--- src/rtl/fetch_stage_pkg.sv ---
// Shared types for the fetch stage: word type, redirect source encoding and fetch FSM states.
package fetch_stage_pkg;

    localparam int unsigned WORD_W = 32;

    typedef logic [WORD_W-1:0] word_t;

    typedef enum logic [1:0] {
        REDIR_BR = 2'b00,
        REDIR_J  = 2'b01,
        REDIR_JR = 2'b10
    } redir_t;

    typedef enum logic [1:0] {
        FETCH  = 2'b00,
        RWAIT  = 2'b01,
        HALTED = 2'b10
    } fetch_state_t;

    localparam word_t NOP_WORD   = 32'h0000_0000;
    localparam word_t WORD_BYTES = 32'd4;

endpackage

--- src/rtl/fetch_stage_if.sv ---
// Fetch-stage bundle: imem handshake, hazard/redirect controls and the IF/ID latch outputs.
interface fetch_stage_if;
    import fetch_stage_pkg::*;

    logic       ihit;
    logic       dhit;
    word_t      imemload;
    logic       imemREN;
    word_t      imemaddr;
    logic       load_use;
    logic       redirect;
    logic [1:0] redirect_sel;
    word_t      branch_target;
    word_t      jump_addr;
    word_t      jr_addr;
    logic       halt;
    word_t      instruction;
    word_t      inst_addr;
    word_t      pp4_out;
    logic       valid;

    // Fetch stage side
    modport fe (
        input  ihit, dhit, imemload, load_use, redirect, redirect_sel,
               branch_target, jump_addr, jr_addr, halt,
        output imemREN, imemaddr, instruction, inst_addr, pp4_out, valid
    );

    // Rest of the pipeline / memory side
    modport cpu (
        output ihit, dhit, imemload, load_use, redirect, redirect_sel,
               branch_target, jump_addr, jr_addr, halt,
        input  imemREN, imemaddr, instruction, inst_addr, pp4_out, valid
    );

endinterface

--- src/rtl/fetch_stage_pc_sel.sv ---
// Redirect target mux and sequential PC+4 adder (wraps modulo 2^32).
module fetch_stage_pc_sel
    import fetch_stage_pkg::*;
(
    input  word_t      pc,
    input  logic [1:0] sel,
    input  word_t      branch_target,
    input  word_t      jump_addr,
    input  word_t      jr_addr,
    output word_t      target_c,
    output word_t      pc4_c,
    output logic       sel_ok_c
);

    // Encoding 11 has no source; flagged so the caller ignores the redirect
    always_comb begin
        target_c = branch_target;
        sel_ok_c = 1'b1;
        case (sel)
            2'(REDIR_BR): target_c = branch_target;
            2'(REDIR_J):  target_c = jump_addr;
            2'(REDIR_JR): target_c = jr_addr;
            default:      sel_ok_c = 1'b0;
        endcase
    end

    assign pc4_c = pc + WORD_BYTES;

endmodule

--- src/rtl/fetch_stage.sv ---
// MIPS instruction-fetch stage: owns the PC, issues imem reads and drives the IF/ID latch.
module fetch_stage
    import fetch_stage_pkg::*;
#(
    parameter word_t PC_INIT  = 32'h0000_0000,
    parameter word_t NOP_INST = NOP_WORD
) (
    input  logic     CLK,
    input  logic     nRST,
    fetch_stage_if.fe fif
);

    fetch_state_t state;
    word_t        pc;
    word_t        pend_pc;
    word_t        ifid_inst;
    word_t        ifid_addr;
    word_t        ifid_pp4;
    logic         ifid_valid;

    word_t target_c;
    word_t pc4_c;
    logic  sel_ok_c;
    logic  redir_c;

    fetch_stage_pc_sel u_pc_sel (
        .pc            (pc),
        .sel           (fif.redirect_sel),
        .branch_target (fif.branch_target),
        .jump_addr     (fif.jump_addr),
        .jr_addr       (fif.jr_addr),
        .target_c      (target_c),
        .pc4_c         (pc4_c),
        .sel_ok_c      (sel_ok_c)
    );

    assign redir_c = fif.redirect && sel_ok_c;

    // Fetch FSM together with PC, pending target and IF/ID latch
    always_ff @(posedge CLK or negedge nRST) begin
        if (!nRST) begin
            state      <= FETCH;
            pc         <= PC_INIT;
            pend_pc    <= '0;
            ifid_inst  <= NOP_INST;
            ifid_addr  <= '0;
            ifid_pp4   <= '0;
            ifid_valid <= 1'b0;
        end else begin
            case (state)
                FETCH: begin
                    if (fif.halt) begin
                        state      <= HALTED;
                        ifid_inst  <= NOP_INST;
                        ifid_addr  <= '0;
                        ifid_pp4   <= '0;
                        ifid_valid <= 1'b0;
                    end else if (redir_c) begin
                        // Redirect beats load_use: the stalled word is on the wrong path
                        ifid_inst  <= NOP_INST;
                        ifid_addr  <= '0;
                        ifid_pp4   <= '0;
                        ifid_valid <= 1'b0;
                        if (fif.ihit) begin
                            pc <= target_c;
                        end else begin
                            pend_pc <= target_c;
                            state   <= RWAIT;
                        end
                    end else if (fif.load_use) begin
                        state <= FETCH;
                    end else if (fif.ihit) begin
                        pc         <= pc4_c;
                        ifid_inst  <= fif.imemload;
                        ifid_addr  <= pc;
                        ifid_pp4   <= pc4_c;
                        ifid_valid <= 1'b1;
                    end else if (fif.dhit) begin
                        ifid_inst  <= NOP_INST;
                        ifid_addr  <= '0;
                        ifid_pp4   <= '0;
                        ifid_valid <= 1'b0;
                    end
                end
                RWAIT: begin
                    // Outstanding read to the stale PC must finish before we jump
                    if (fif.halt) begin
                        state <= HALTED;
                    end else if (fif.ihit) begin
                        pc    <= redir_c ? target_c : pend_pc;
                        state <= FETCH;
                    end else if (redir_c) begin
                        pend_pc <= target_c;
                    end
                end
                HALTED: begin
                    state <= HALTED;
                end
                default: begin
                    state <= FETCH;
                end
            endcase
        end
    end

    assign fif.imemREN     = (state != HALTED);
    assign fif.imemaddr    = pc;
    assign fif.instruction = ifid_inst;
    assign fif.inst_addr   = ifid_addr;
    assign fif.pp4_out     = ifid_pp4;
    assign fif.valid       = ifid_valid;

    a_redirect_sel_legal : assert property (
        @(posedge CLK) disable iff (!nRST)
        (state == HALTED) || !(fif.redirect && fif.redirect_sel == 2'b11)
    );

endmodule

--- src/flat_wrapper.sv ---
// flat-port wrapper written by rule: the top's interface ports become plain ports
module fetch_stage_flat import fetch_stage_pkg::*;
#(
    parameter word_t PC_INIT  = 32'h0000_0000,
    parameter word_t NOP_INST = NOP_WORD
)
  (CLK, nRST, fif_ihit, fif_dhit, fif_imemload, fif_load_use, fif_redirect, fif_redirect_sel, fif_branch_target, fif_jump_addr, fif_jr_addr, fif_halt, fif_imemREN, fif_imemaddr, fif_instruction, fif_inst_addr, fif_pp4_out, fif_valid);
  fetch_stage_if fif_i ();
  input  logic CLK;
  input  logic nRST;
  input wire logic [$bits(fif_i.ihit)-1:0] fif_ihit;
  input wire logic [$bits(fif_i.dhit)-1:0] fif_dhit;
  input wire logic [$bits(fif_i.imemload)-1:0] fif_imemload;
  input wire logic [$bits(fif_i.load_use)-1:0] fif_load_use;
  input wire logic [$bits(fif_i.redirect)-1:0] fif_redirect;
  input wire logic [$bits(fif_i.redirect_sel)-1:0] fif_redirect_sel;
  input wire logic [$bits(fif_i.branch_target)-1:0] fif_branch_target;
  input wire logic [$bits(fif_i.jump_addr)-1:0] fif_jump_addr;
  input wire logic [$bits(fif_i.jr_addr)-1:0] fif_jr_addr;
  input wire logic [$bits(fif_i.halt)-1:0] fif_halt;
  output wire logic [$bits(fif_i.imemREN)-1:0] fif_imemREN;
  output wire logic [$bits(fif_i.imemaddr)-1:0] fif_imemaddr;
  output wire logic [$bits(fif_i.instruction)-1:0] fif_instruction;
  output wire logic [$bits(fif_i.inst_addr)-1:0] fif_inst_addr;
  output wire logic [$bits(fif_i.pp4_out)-1:0] fif_pp4_out;
  output wire logic [$bits(fif_i.valid)-1:0] fif_valid;
  assign fif_i.ihit = fif_ihit;
  assign fif_i.dhit = fif_dhit;
  assign fif_i.imemload = fif_imemload;
  assign fif_i.load_use = fif_load_use;
  assign fif_i.redirect = fif_redirect;
  assign fif_i.redirect_sel = fif_redirect_sel;
  assign fif_i.branch_target = fif_branch_target;
  assign fif_i.jump_addr = fif_jump_addr;
  assign fif_i.jr_addr = fif_jr_addr;
  assign fif_i.halt = fif_halt;
  assign fif_imemREN = fif_i.imemREN;
  assign fif_imemaddr = fif_i.imemaddr;
  assign fif_instruction = fif_i.instruction;
  assign fif_inst_addr = fif_i.inst_addr;
  assign fif_pp4_out = fif_i.pp4_out;
  assign fif_valid = fif_i.valid;
  fetch_stage #(.PC_INIT(PC_INIT), .NOP_INST(NOP_INST)) u_core (.CLK(CLK), .nRST(nRST), .fif(fif_i));
endmodule
--- config.mk ---
export PLATFORM = ihp-sg13g2
export DESIGN_NAME = fetch_stage_flat
export DESIGN_NICKNAME = d
export VERILOG_FILES = /design/src/rtl/fetch_stage_pkg.sv /design/src/rtl/fetch_stage_if.sv /design/src/rtl/fetch_stage_pc_sel.sv /design/src/rtl/fetch_stage.sv /design/src/flat_wrapper.sv
export SDC_FILE = /design/constraint.sdc
export NUM_CORES = 1
export LEC_CHECK = 0
export BUFFER_PORTS_ARGS = -buffer_cell sg13g2_buf_1
export CORE_MARGIN = 20
export CORE_UTILIZATION = 58
export DETAILED_ROUTE_END_ITERATION = 6
export GPL_TIMING_DRIVEN = 0
export PLACE_DENSITY = 0.88
export SYNTH_ARGS = -nofsm -noshare
export SYNTH_HDL_FRONTEND = slang
export SYNTH_SLANG_ARGS = --single-unit
--- constraint.sdc ---
create_clock -name CLK -period 2.4 [get_ports CLK]
set_input_delay 0.36 -clock CLK [delete_from_list [all_inputs] [get_ports CLK]]
set_output_delay 0.36 -clock CLK [all_outputs]
set_load 0.01 [all_outputs]
After elaboration in Yosys (flattened, before gate mapping)
Index checks and enable logic that the tools add are counted.

word-level totals
  output and inout port bits = 130
  register bits after elaboration = 163

cells by class
  add/subtract/negate cells = 1
  eq/ne operators = 18
  multiplexer cells = 42
  reduce and logical (&&, ||, !) cells = 10

operators with widths
  operator                                                                 number
  32-bit 2-to-1 mux                                                        26
  32-bit case mux with 2 select lines                                      3
  32-bit by 3-bit adder with 32-bit output, second input constant          1
  2-bit 2-to-1 mux                                                         6
  2-bit inequality test, second input constant                             6
  3-bit inequality test, second input constant                             3
  7-bit AND reduction                                                      1
  1-bit 2-to-1 mux                                                         6
  2-bit case mux with 3 select lines                                       1
  3-bit AND reduction                                                      2
  6-bit AND reduction                                                      1
  2-bit by 1-bit equality test with 1-bit output, second input constant    2
  2-bit equality test, second input constant                               2
  2-bit logical NOT                                                        2
  4-bit by 3-bit inequality test with 1-bit output, second input constant  1
  4-bit inequality test, second input constant                             1
  4-bit nonzero test                                                       1
  3-bit by 1-bit inequality test with 1-bit output, second input constant  1
  3-bit by 2-bit inequality test with 1-bit output, second input constant  1
  3-bit OR reduction                                                       1
  2-bit by 1-bit inequality test with 1-bit output, second input constant  1
  2-bit nonzero test                                                       1
  1-bit logical AND                                                        1

Depth between registers and ports, before layout
Gate-level depths: netlist (run 1).

  depth in word-level cells = 8
  gate-level depth with buffers = 11
  mapped depth without buffers = 5

Cells and area by module
Synthesis (run 1) repeated with hierarchy kept, for this count alone.

unflattened totals
  cells, all modules = 897
  area total of the unflattened synthesis = 16,414.9 um^2

by module, submodules not included
  module              times used  cells each  area each (um^2)
  fetch_stage         1           636         13,660.6
  fetch_stage_pc_sel  1           261         2,754.3

Worst setup path after synthesis (run 1)
No wires, ideal clock.

  path type = in2reg
  start = input fif_redirect_sel[1]
  end = register u_core.pc[4] (netlist: u_core.fif.imemaddr[4])
  setup slack = 0.952 ns
  buffers on the path = 3
  data arrival time = 1.325 ns
  stages on the path = 8
  library setup time = 0.123 ns
  cells stage by stage = buf_1 > buf_2 > buf_1 > mux2_1 > mux2_1 > nor2_1 > a21oi_1 > mux2_2

between the ends
  word-level cells in the longest chain between the ends = 8
  elaborated cells between the ends (all ways) = 17

ends and longest elaborated chain
  element                                      RTL line                  text
  from (decl)                                  flat_wrapper.sv:16        input wire logic [$bits(fif_i.redirect_sel)-1:0] fif_redirect_sel;
  2-bit equality test (tied with other cells)  fetch_stage_pc_sel.sv:19  case (sel)
  3-bit OR reduction (no line)                 -
  1-bit 2-to-1 mux                             fetch_stage_pc_sel.sv:19
  1-bit logical AND                            fetch_stage.sv:37         assign redir_c = fif.redirect && sel_ok_c;
  32-bit 2-to-1 mux                            -
  32-bit 2-to-1 mux                            fetch_stage.sv:89         end else if (fif.ihit) begin
  32-bit 2-to-1 mux                            fetch_stage.sv:87         if (fif.halt) begin
  32-bit case mux with 2 select lines          fetch_stage.sv:50         case (state)
  to (signal assigned)                         fetch_stage.sv:65         pc <= target_c;
  to (signal assigned)                         fetch_stage.sv:73         pc <= pc4_c;
  to (signal assigned)                         fetch_stage.sv:90         pc <= redir_c ? target_c : pend_pc;
  to (decl)                                    fetch_stage.sv:14         word_t pc;

Several ways; a longest one is shown, not always the timed one. The select of a mux whose other input is x is not followed.
A chain may end at the register's enable or synchronous reset.

Worst setup path in the final report (run 1)
  start = register u_core.pc[2] (netlist: u_core.fif.imemaddr[2])
  end = register u_core.ifid_pp4[21] (netlist: u_core.fif.pp4_out[21])

between the ends
  word-level cells in the longest chain between the ends = 5

ends and longest elaborated chain
  element                                   RTL line                  text
  32-bit by 3-bit adder with 32-bit output  fetch_stage_pc_sel.sv:27  assign pc4_c = pc + WORD_BYTES;
  32-bit 2-to-1 mux                         fetch_stage.sv:72         end else if (fif.ihit) begin
  32-bit 2-to-1 mux                         fetch_stage.sv:70         end else if (fif.load_use) begin
  32-bit 2-to-1 mux                         fetch_stage.sv:58         end else if (redir_c) begin
  32-bit 2-to-1 mux                         fetch_stage.sv:52         if (fif.halt) begin
  to (signal assigned)                      fetch_stage.sv:76         ifid_pp4 <= pc4_c;
  to (decl)                                 fetch_stage.sv:18         word_t ifid_pp4;

Every way passes these cells. The select of a mux whose other input is x is not followed.

==> results.cfg, run 1 <==
[clock_tree]
ctsResizeCount = 0
post_cts.repair.setup_buffers = 0
numClockSinks = 161
cts_hold_buffers = 0
clk_pin_slew_ns = 0.03
cts_root_buf = buf_8
cts_tree = done
clockBufferDepth = 3
cts_buffers = 49
htreeDepth = 5
clk_latency_ns = 0.37

[yosys]
synth_xor_area_share_pct = 2.38
ys_ff_latch = 161
syn_avg_cell_area_um2 = 17.3
muxShareOfSynthArea_pct = 10.1
yosysTopAreaCellShare_pct = 49.8
ys_types = 33
syn-num-nets = 1054
ys_top_cells_by_area = dfrbpq_1 (50%), mux2_1 (10%), a22oi_1 (6.3%)
synth-compound-area-share_pct = 15.8
yosysWarnings = 1
synth_common_cells = dfrbpq_1 (161), a22oi_1 (92), inv_1 (91), mux2_1 (87), o21ai_1 (68)
ys.flop_type = dfrbpq_1
synth_cells = 917
syn-cell-area_um2 = 15800
synth.most_common_cell = dfrbpq_1
synth_top_area_cell = dfrbpq_1
synth_comb_area_leader = compound AO/OA/AOI/OAI gates
synthSimpleGateAreaFrac_pct = 12.2
synth-seq-area-share_pct = 49.8

[timing]
setup_slack_ns = 0.313
rsz0062_at_grt = false
maxSlewHeadroom_pct = 82.1
hold_viol = 0
drv_slew = 0
worst_pin_slew_ns = 0.450
setup_viol = 0
drv_fanout = 1
fmax_mhz = 479
fin_crit_ns = 2.09
finClkSkew_ns = 0.00967
timing.final.crit_share_pct = 86.9

[drt]
ant_nets = 0
drt_iter0_drc = 640
vias = 8657
dr.pass1.iters = 5
drt-total-wl_um = 43100
metal2Wirelength_um = 20400
drc_errors = 0
wl_per_cell_um = 32.6
post_drt_via_cell_ratio = 6.55
wl_metal3_um = 19800
wl_metal4_um = 2790

[critical_path]
cpMostUsedCell = buf_1
cp_num_buf_inv = 5
slowest_stage = nor4_2
slowest_delay_ns = 0.37
crit_chain = buf_16, buf_1, nand4_1, buf_4, nor4_2, buf_8, buf_1, nand2_1, xnor2_1, o21ai_1
crit_path_end_kind = register
worst-r2r-setup-slack_ns = 0.31
crit_fanout = 8
rr_worst_depth = 10
cp.arrival_ns = 2.32
reg2reg_to = u_core.fif.pp4_out[21]
path_class = reg2reg
start_kind = register
worstPathRequired_ns = 2.63
cpLargestDelayFamily = buffers and inverters
r2r-start = u_core.fif.imemaddr[2]

[global_route]
track_usage_pct = 13.3
grt-ovfl-total = 0
antenna_found_initial = 0
grt_max_degree = 17
use_metal2_pct = 32.9
grt_pass1_wl_um = 63500
grt_busiest_layer = Metal2
use_metal4_pct = 0.822
grt_util_metal3_pct = 20.8
grt_pass1_vias = 8589

[placement]
placed_cell_area_um2 = 18400
place_congestion = 0.622
pre_cts_ws_ns = 0.00444
hpwl_um = 34400
portBuffers = 264

[hold_path]
min_path_cells = 2
min-delay-start = fif_halt
worstHoldEndpoint = u_core.state[0]
worstHoldPathType = in2reg

[floorplan]
nWellTaps = 0
start_util_pct = 59.2
core_um2 = 26800
row_count = 43
die_area_um2 = 42100
die_w_um = 205
die_h_um = 205
ios = 267

[power_and_ir_drop]
power_frac_comb_pct = 19.8
powerDensity_nw_per_um2 = 496
power.share.sequential_pct = 51.2
swShare_pct = 23.5
clkPwrFrac_pct = 29.0
p_int_mw = 7.56
p_sw_mw = 2.32
ir_drop_uv = 6290
p_leak_nw = 588

[final_layout]
n_fill_cell = 1087
n_antenna_cell = 0
nets = 1460
final_layout_size_suffix_gt1_share_pct = 7.79
fin_area_um2 = 19900
area_delta_synth_final_pct = 25.8

[status]
failed_checks = fanout limit
status = finished, violations left

[flow_run]
maxCapViolations = 0
## sequential cells by signal, summed over array words and instances (netlist names)
| register | count |
|---|---|
| u_core.fif.instruction | 32 |
| u_core.fif.inst_addr | 32 |
| u_core.pend_pc | 32 |
| u_core.state | 2 |
| u_core.fif.imemaddr | 32 |
| u_core.fif.valid | 1 |
| u_core.fif.pp4_out | 30 |
## stage by stage
stage                     util [%]  hold slack (ns)  setup TNS [ns]  power (mW)  cells
after global routing          74.5            0.165               0        10.2   1322
final                         74.5            0.184               0        9.89   1322
after floorplan                  -            0.287               0        6.15    917
after detailed placement      68.8            0.275               0        7.00   1272
after global placement        66.3            0.270         -297.29        6.90   1181
after CTS                     74.5            0.163               0        9.87   1322
## metal layers
layer,up-vias,part of all wire [%]
Metal4,17,6.5
Metal1,4153,-
Metal2,4055,47
Metal5,-,0.17
Metal3,432,46
## worst max-delay path by stage
stage                      startpoint                      end  slack, ns  cells past startpoint
2_1_floorplan     fif_redirect_sel[1]   u_core.fif.imemaddr[4]       0.95                      8
3_3_place_gp                     nRST        u_core.pend_pc[5]      -1.88                      1
3_5_place_dp      fif_redirect_sel[0]  u_core.fif.inst_addr[2]      0.004                     14
4_1_cts        u_core.fif.imemaddr[2]   u_core.fif.pp4_out[21]       0.37                     10
5_1_grt        u_core.fif.imemaddr[2]   u_core.fif.pp4_out[21]       0.18                     10
6_report       u_core.fif.imemaddr[2]   u_core.fif.pp4_out[21]       0.31                     10
## logic make-up after synthesis
logic type | count (synthesis)
AO/OA/AOI/OAI | 243
multiplexers | 88
buffers and inverters | 184
AND/OR/NAND/NOR | 215
flip-flops | 161
XOR/XNOR | 26
## power by group through the flow
stage	combinational (mW)	clock (mW)	sequential, mW
after floorplan	1.04	0	5.11
after global placement	1.81	0	5.09
after detailed placement	1.93	0	5.08
after CTS	1.96	2.85	5.06
after global routing	2.13	2.98	5.12
final	1.96	2.86	5.06
## layout by cell type (no fill, tap or decap)
cell,Yosys,final
nor3_2,1,1
xnor2_1,20,20
and4_1,1,1
nand2b_1,16,16
xor2_1,6,6
or3_2,1,1
nor4_1,6,6
or4_1,4,4
nor3_1,7,7
inv_1,91,92
mux2_2,1,1
nand4_1,17,17
buf_4,4,4
nand3b_1,4,4
buf_16,1,17
dfrbpq_1,161,161
nor2_1,44,44
nand3_1,32,32
a21o_1,18,18
buf_8,15,48
buf_2,30,30
or3_1,1,1
nand2_1,47,47
and2_1,18,18
mux2_1,87,87
o21ai_1,68,68
a221oi_1,13,13
nor4_2,1,1
a22oi_1,92,92
buf_1,43,398
and3_1,9,9
a21oi_1,52,52
nor2b_1,6,6
## worst register-to-register path, stage by stage, from the launching register on
cell	delay [ns]
dfrbpq_1	0.22
buf_16	0.09
buf_1	0.19
nand4_1	0.14
buf_4	0.13
nor4_2	0.37
buf_8	0.18
buf_1	0.20
nand2_1	0.19
xnor2_1	0.14
o21ai_1	0.10
## area by class of cell
cell class              instances  area, um^2  share of cell area [%]
multi-input cells             572        6410                    32.2
clock buffers                  49        1500                    7.55
repair buffers                355        2580                    12.9
clock inverters                 1        5.44                  0.0273
plain buffers                  93        1040                    5.23
flip-flops and latches        161        7890                    39.6
inverters                      91         495                    2.49
(Power assumes the default switching activity.)
==> inputs of run 2 (changes only) <==
--- a/config.mk
+++ b/config.mk
@@ -5,12 +5,13 @@
 export SDC_FILE = /design/constraint.sdc
 export NUM_CORES = 1
 export LEC_CHECK = 0
-export BUFFER_PORTS_ARGS = -buffer_cell sg13g2_buf_1
 export CORE_MARGIN = 20
-export CORE_UTILIZATION = 58
+export CORE_UTILIZATION = 60
 export DETAILED_ROUTE_END_ITERATION = 6
+export DONT_BUFFER_PORTS = 1
 export GPL_TIMING_DRIVEN = 0
-export PLACE_DENSITY = 0.88
+export PLACE_DENSITY = 0.79
 export SYNTH_ARGS = -nofsm -noshare
 export SYNTH_HDL_FRONTEND = slang
+export SYNTH_HIERARCHICAL = 1
 export SYNTH_SLANG_ARGS = --single-unit
==> results.cfg, run 2 <==
[critical_path]
crit_path_end_kind = register
cp.arrival_ns = 2.44
r2r-start = u_core/fif.imemaddr[10]
crit_fanout = 8
slowest_delay_ns = 0.20
startpoint = fif_redirect_sel[1]
slowest_stage = and4_1
crit_chain = buf_1, buf_1, buf_4, buf_1, buf_2, nand2_1, a21oi_2, and4_1, buf_8, buf_16, buf_2, buf_16, buf_2, nand2_2, o21ai_1
path_class = in2reg
start_kind = input pin
worstPathRequired_ns = 2.62

[power_and_ir_drop]
ir_drop_uv = 11100
powerDensity_nw_per_um2 = 536
p_leak_nw = 677

[global_route]
grt-ovfl-total = 0
grt_pass1_vias = 6896
antenna_found_initial = 0
grt_pass1_wl_um = 55200
grt_max_degree = 164
track_usage_pct = 11.9

[yosys]
synth-seq-area-share_pct = 48.6
yosysTopAreaCellShare_pct = 48.6
synth.most_common_cell = dfrbpq_1
muxShareOfSynthArea_pct = 17.7
synth_cells = 897
syn_avg_cell_area_um2 = 18.3
syn-cell-area_um2 = 16400
yosysWarnings = 5
synthSimpleGateAreaFrac_pct = 11.9
synth_xor_area_share_pct = 2.56
synth_comb_area_leader = multiplexers
syn-num-nets = 1034
synth_common_cells = dfrbpq_1 (163), mux2_1 (160), o21ai_1 (130), inv_1 (103), nand2_1 (65)
ys.flop_type = dfrbpq_1
synth_top_area_cell = dfrbpq_1
ys_ff_latch = 163
ys_top_cells_by_area = dfrbpq_1 (49%), mux2_1 (18%), o21ai_1 (7.2%)
synth-compound-area-share_pct = 9.22
ys_types = 31

[drt]
ant_nets = 0
dr.pass1.iters = 4
wl_per_cell_um = 37.9
post_drt_via_cell_ratio = 6.68
drc_errors = 0
drt_iter0_drc = 324
vias = 6683
drt-total-wl_um = 37900

[timing]
worst_pin_slew_ns = 0.544
finalSetupTns_ns = 0
hold_viol = 0
rsz0062_at_grt = false
drv_fanout = 1
fin_crit_ns = 2.22
setup_slack_ns = 0.179
fmax_mhz = 450
setup_viol = 0
timing.final.crit_share_pct = 92.5
fin_hold_ws_ns = 0.0585
drv_slew = 0
maxSlewHeadroom_pct = 78.3
finClkSkew_ns = 0.00573

[placement]
hpwl_um = 29400
portBuffers = 0
place_congestion = 0.575
placed_cell_area_um2 = 16800
pre_cts_ws_ns = -0.753

[floorplan]
die_w_um = 205
start_util_pct = 61.2
nWellTaps = 0
ios = 267
die_area_um2 = 42200
core_um2 = 26800
die_h_um = 205
row_count = 43

[final_layout]
final_util_pct = 68.3
final_layout_size_suffix_gt1_share_pct = 13.8
n_antenna_cell = 0
layout_commonest_cell = dfrbpq_1
nets = 1137
n_fill_cell = 1203
fin_area_um2 = 18300
area_delta_synth_final_pct = 11.7
layout_common_cells = dfrbpq_1 (163), mux2_1 (160), o21ai_1 (130), inv_1 (106), buf_1 (70)

[clock_tree]
cts_root_buf = buf_8
htreeDepth = 5
clk_pin_slew_ns = 0.02
clk_latency_ns = 0.37
numClockSinks = 163
cts_tree = done
clockBufferDepth = 3
cts_buffers = 49
post_cts.repair.setup_buffers = 0

[status]
status = finished, violations left
failed_checks = fanout limit

[hold_path]
worstHoldPathType = in2reg
min-delay-start = fif_halt

[flow_run]
maxCapViolations = 0
run 2: area by class of cell:
type                    count  area, um^2  area share, %
plain buffers              60        1070           5.86
multi-input cells         571        6790           37.1
repair buffers             52         394           2.15
clock buffers              49        1500           8.21
clock inverters             3        16.3         0.0891
inverters                 103         561           3.06
flip-flops and latches    163        7990           43.6
run 2: worst paths after layout:
| check | depth (start not counted) | endpoint | slack [ns] |
|---|---|---|---|
| setup / recovery | 15 | u_core/fif.instruction[21] | 0.18 |
| hold / removal | 1 | u_core/state[0] | 0.06 |
| setup reg to reg | 9 | u_core/fif.imemaddr[29] | 0.25 |
| hold reg to reg | 1 | u_core/pend_pc[13] | 0.32 |
| max in group asynchronous | 0 | u_core/fif.inst_addr[10] | 2.18 |
| min in group asynchronous | 0 | u_core/fif.inst_addr[27] | 0.10 |
run 2: worst max-delay path: cells and delay by family:
| family | cells | cell delay (ns) |
|---|---|---|
| AOI/OAI and AO/OA | 2 | 0.20 |
| buffers and inverters | 10 | 1.46 |
| and+or+nand+nor | 3 | 0.42 |
run 2: cell families (layout without fill, tap and decap cells):
family                    count (synthesis)  count (layout)
and+or+nand+nor                         217             217
muxes                                   160             160
AOI/OAI and AO/OA                       165             165
DFF                                     163             163
xor gates and xnor gates                 29              29
buffers and inverters                   163             267
run 2: metal layers:
layer	GRT usage (%)	vias to the layer above	routed length (um)
Metal1	-	3323	-
Metal2	29.9	3200	19900
Metal3	18.8	160	17100
Metal4	0.117	0	929
Metal5	0	-	0
run 2: power by group:
group / switching [mW] / internal [mW]
Combinational: 0.619 / 0.835
Sequential: 0.694 / 4.81
Clock: 0.891 / 1.98
run 2: through the flow:
step	power [mW]	cells
2_1_floorplan	6.45	897
3_3_place_gp	6.87	897
3_5_place_dp	6.98	949
4_1_cts	9.86	1001
5_1_grt	10.2	1001
6_report	9.83	1001
run 2: timing repair:
| action | CTS | global route |
|---|---|---|
| resized for setup | 3 | 4 |
| hold buffers | 0 | 0 |
| endpoints found under the hold margin | 0 | 0 |
| setup endpoints to repair | 35 | 24 |
==> inputs of run 3 (changes only) <==
--- a/config.mk
+++ b/config.mk
@@ -5,12 +5,12 @@
 export SDC_FILE = /design/constraint.sdc
 export NUM_CORES = 1
 export LEC_CHECK = 0
-export CORE_MARGIN = 20
 export CORE_UTILIZATION = 60
 export DETAILED_ROUTE_END_ITERATION = 6
 export DONT_BUFFER_PORTS = 1
 export GPL_TIMING_DRIVEN = 0
 export PLACE_DENSITY = 0.79
+export SKIP_LAST_GASP = 1
 export SYNTH_ARGS = -nofsm -noshare
 export SYNTH_HDL_FRONTEND = slang
 export SYNTH_HIERARCHICAL = 1
==> results.cfg, run 3 (same netlist as run 2, synthesis figures left out) <==
[floorplan]
die_w_um = 200
nWellTaps = 0
ios = 267
core_um2 = 26800
die_area_um2 = 40200
row_count = 43
die_h_um = 200
start_util_pct = 61.2

[clock_tree]
clk_latency_ns = 0.37
cts_buffers = 49
post_cts.repair.setup_buffers = 0
numClockSinks = 163
clk_pin_slew_ns = 0.03
cts_hold_buffers = 0
cts_root_buf = buf_8
clockBufferDepth = 3
htreeDepth = 5
cts_tree = done

[final_layout]
n_antenna_cell = 0
final_layout_size_suffix_gt1_share_pct = 14.0
area_delta_synth_final_pct = 11.7
nets = 1137
layout_commonest_cell = dfrbpq_1
layout_common_cells = dfrbpq_1 (163), mux2_1 (160), o21ai_1 (130), inv_1 (106), buf_1 (68)

[hold_path]
min-delay-start = fif_halt
min_path_cells = 1
worstHoldPathType = in2reg
worstHoldEndpoint = u_core/state[0]

[critical_path]
path_class = in2reg
worstPathRequired_ns = 2.62
r2r-start = u_core/fif.imemaddr[10]
reg2reg_to = u_core/fif.imemaddr[29]
start_kind = input pin
crit_path_end_kind = register
crit_fanout = 8
cp.arrival_ns = 2.49
worst-r2r-setup-slack_ns = 0.23
rr_worst_depth = 9

[power_and_ir_drop]
p_sw_mw = 2.20
powerDensity_nw_per_um2 = 536
clkPwrFrac_pct = 29.3
power.share.sequential_pct = 55.9
ir_drop_uv = 22400
swShare_pct = 22.4
p_int_mw = 7.62
power_frac_comb_pct = 14.8
p_leak_nw = 673

[global_route]
antenna_found_initial = 0
track_usage_pct = 12.1
grt_max_degree = 164
grt_pass1_vias = 6897
grt-ovfl-total = 0
grt_pass1_wl_um = 54000

[drt]
wl_per_cell_um = 36.9
drc_errors = 0
drt-total-wl_um = 36900
drt_iter0_drc = 412
dr.pass1.iters = 4
ant_nets = 0
vias = 6709
post_drt_via_cell_ratio = 6.70

[status]
status = finished, violations left
failed_checks = fanout limit

[timing]
setup_slack_ns = 0.130
setup_viol = 0
hold_viol = 0
finalSetupTns_ns = 0
worst_pin_slew_ns = 0.511
fmax_mhz = 441
drv_fanout = 1
timing.final.crit_share_pct = 94.6
fin_crit_ns = 2.27
drv_slew = 0
rsz0062_at_grt = false
finClkSkew_ns = 0.00591
maxSlewHeadroom_pct = 79.6

[placement]
hpwl_um = 28400
place_congestion = 0.569
portBuffers = 0
pre_cts_ws_ns = -0.771

[flow_run]
maxCapViolations = 0
-- run 3: changes by cell type in the layout (fill, tap and decap cells not counted) --
cell   change
buf_2      +2
buf_1      -2
-- run 3: repair_timing --
| action | CTS | global route |
|---|---|---|
| hold endpoints to repair | 0 | 0 |
| endpoints found under the setup margin | 40 | 30 |
| gates resized for setup | 4 | 5 |
-- run 3: final cells by class --
cell class	instances	area, um^2
Fill cell	1215	8510
Sequential cell	163	7990
Multi-Input combinational cell	571	6790
Clock buffer	49	1500
Buffer	60	1070
Inverter	103	561
Timing Repair Buffer	52	397
Clock inverter	3	16.3
-- run 3: routing by layer --
layer | track usage (%) | routed length, um
Metal5 | 0 | 12
Metal4 | 0.200 | 747
Metal3 | 20.0 | 17100
Metal2 | 29.2 | 19100
-- run 3: power groups by stage --
| stage | Sequential [mW] | Clock, mW | Combinational (mW) |
|---|---|---|---|
| floorplan | 5.30 | 0 | 1.15 |
| global placement | 5.55 | 0 | 1.31 |
| detailed placement | 5.54 | 0 | 1.43 |
| CTS | 5.52 | 2.89 | 1.44 |
| global route | 5.59 | 3.01 | 1.59 |
| finish | 5.50 | 2.87 | 1.45 |
-- run 3: worst max-delay path by stage --
stage	from	depth (start not counted)	endpoint
floorplan	fif_redirect_sel[1]	9	u_core/fif.imemaddr[10]
global placement	fif_redirect_sel[1]	9	u_core/fif.imemaddr[29]
detailed placement	fif_redirect_sel[1]	15	u_core/fif.instruction[0]
CTS	fif_redirect_sel[1]	15	u_core/fif.instruction[24]
global route	fif_redirect_sel[1]	15	u_core/fif.inst_addr[30]
finish	fif_redirect_sel[1]	15	u_core/fif.instruction[0]
-- run 3: worst max-delay path: stages --
cell	delay, ns
buf_1	0.13
buf_1	0.18
buf_4	0.18
buf_1	0.12
buf_2	0.17
nand2_1	0.17
a21oi_2	0.16
and4_1	0.20
buf_8	0.11
buf_16	0.08
buf_2	0.20
buf_16	0.13
buf_2	0.16
nand2_2	0.07
o21ai_1	0.06
-- run 3: per-stage QoR --
stage	utilization [%]	hold slack, ns	std cells	power, mW	area, um^2
after global placement	61.2	0.309	897	6.86	16400
final	68.3	0.0582	1001	9.82	18300
after detailed placement	62.6	0.311	949	6.97	16800
after global routing	68.3	0.0252	1001	10.2	18300
after CTS	68.3	0.0420	1001	9.85	18300
after floorplan	-	0.299	897	6.45	16400
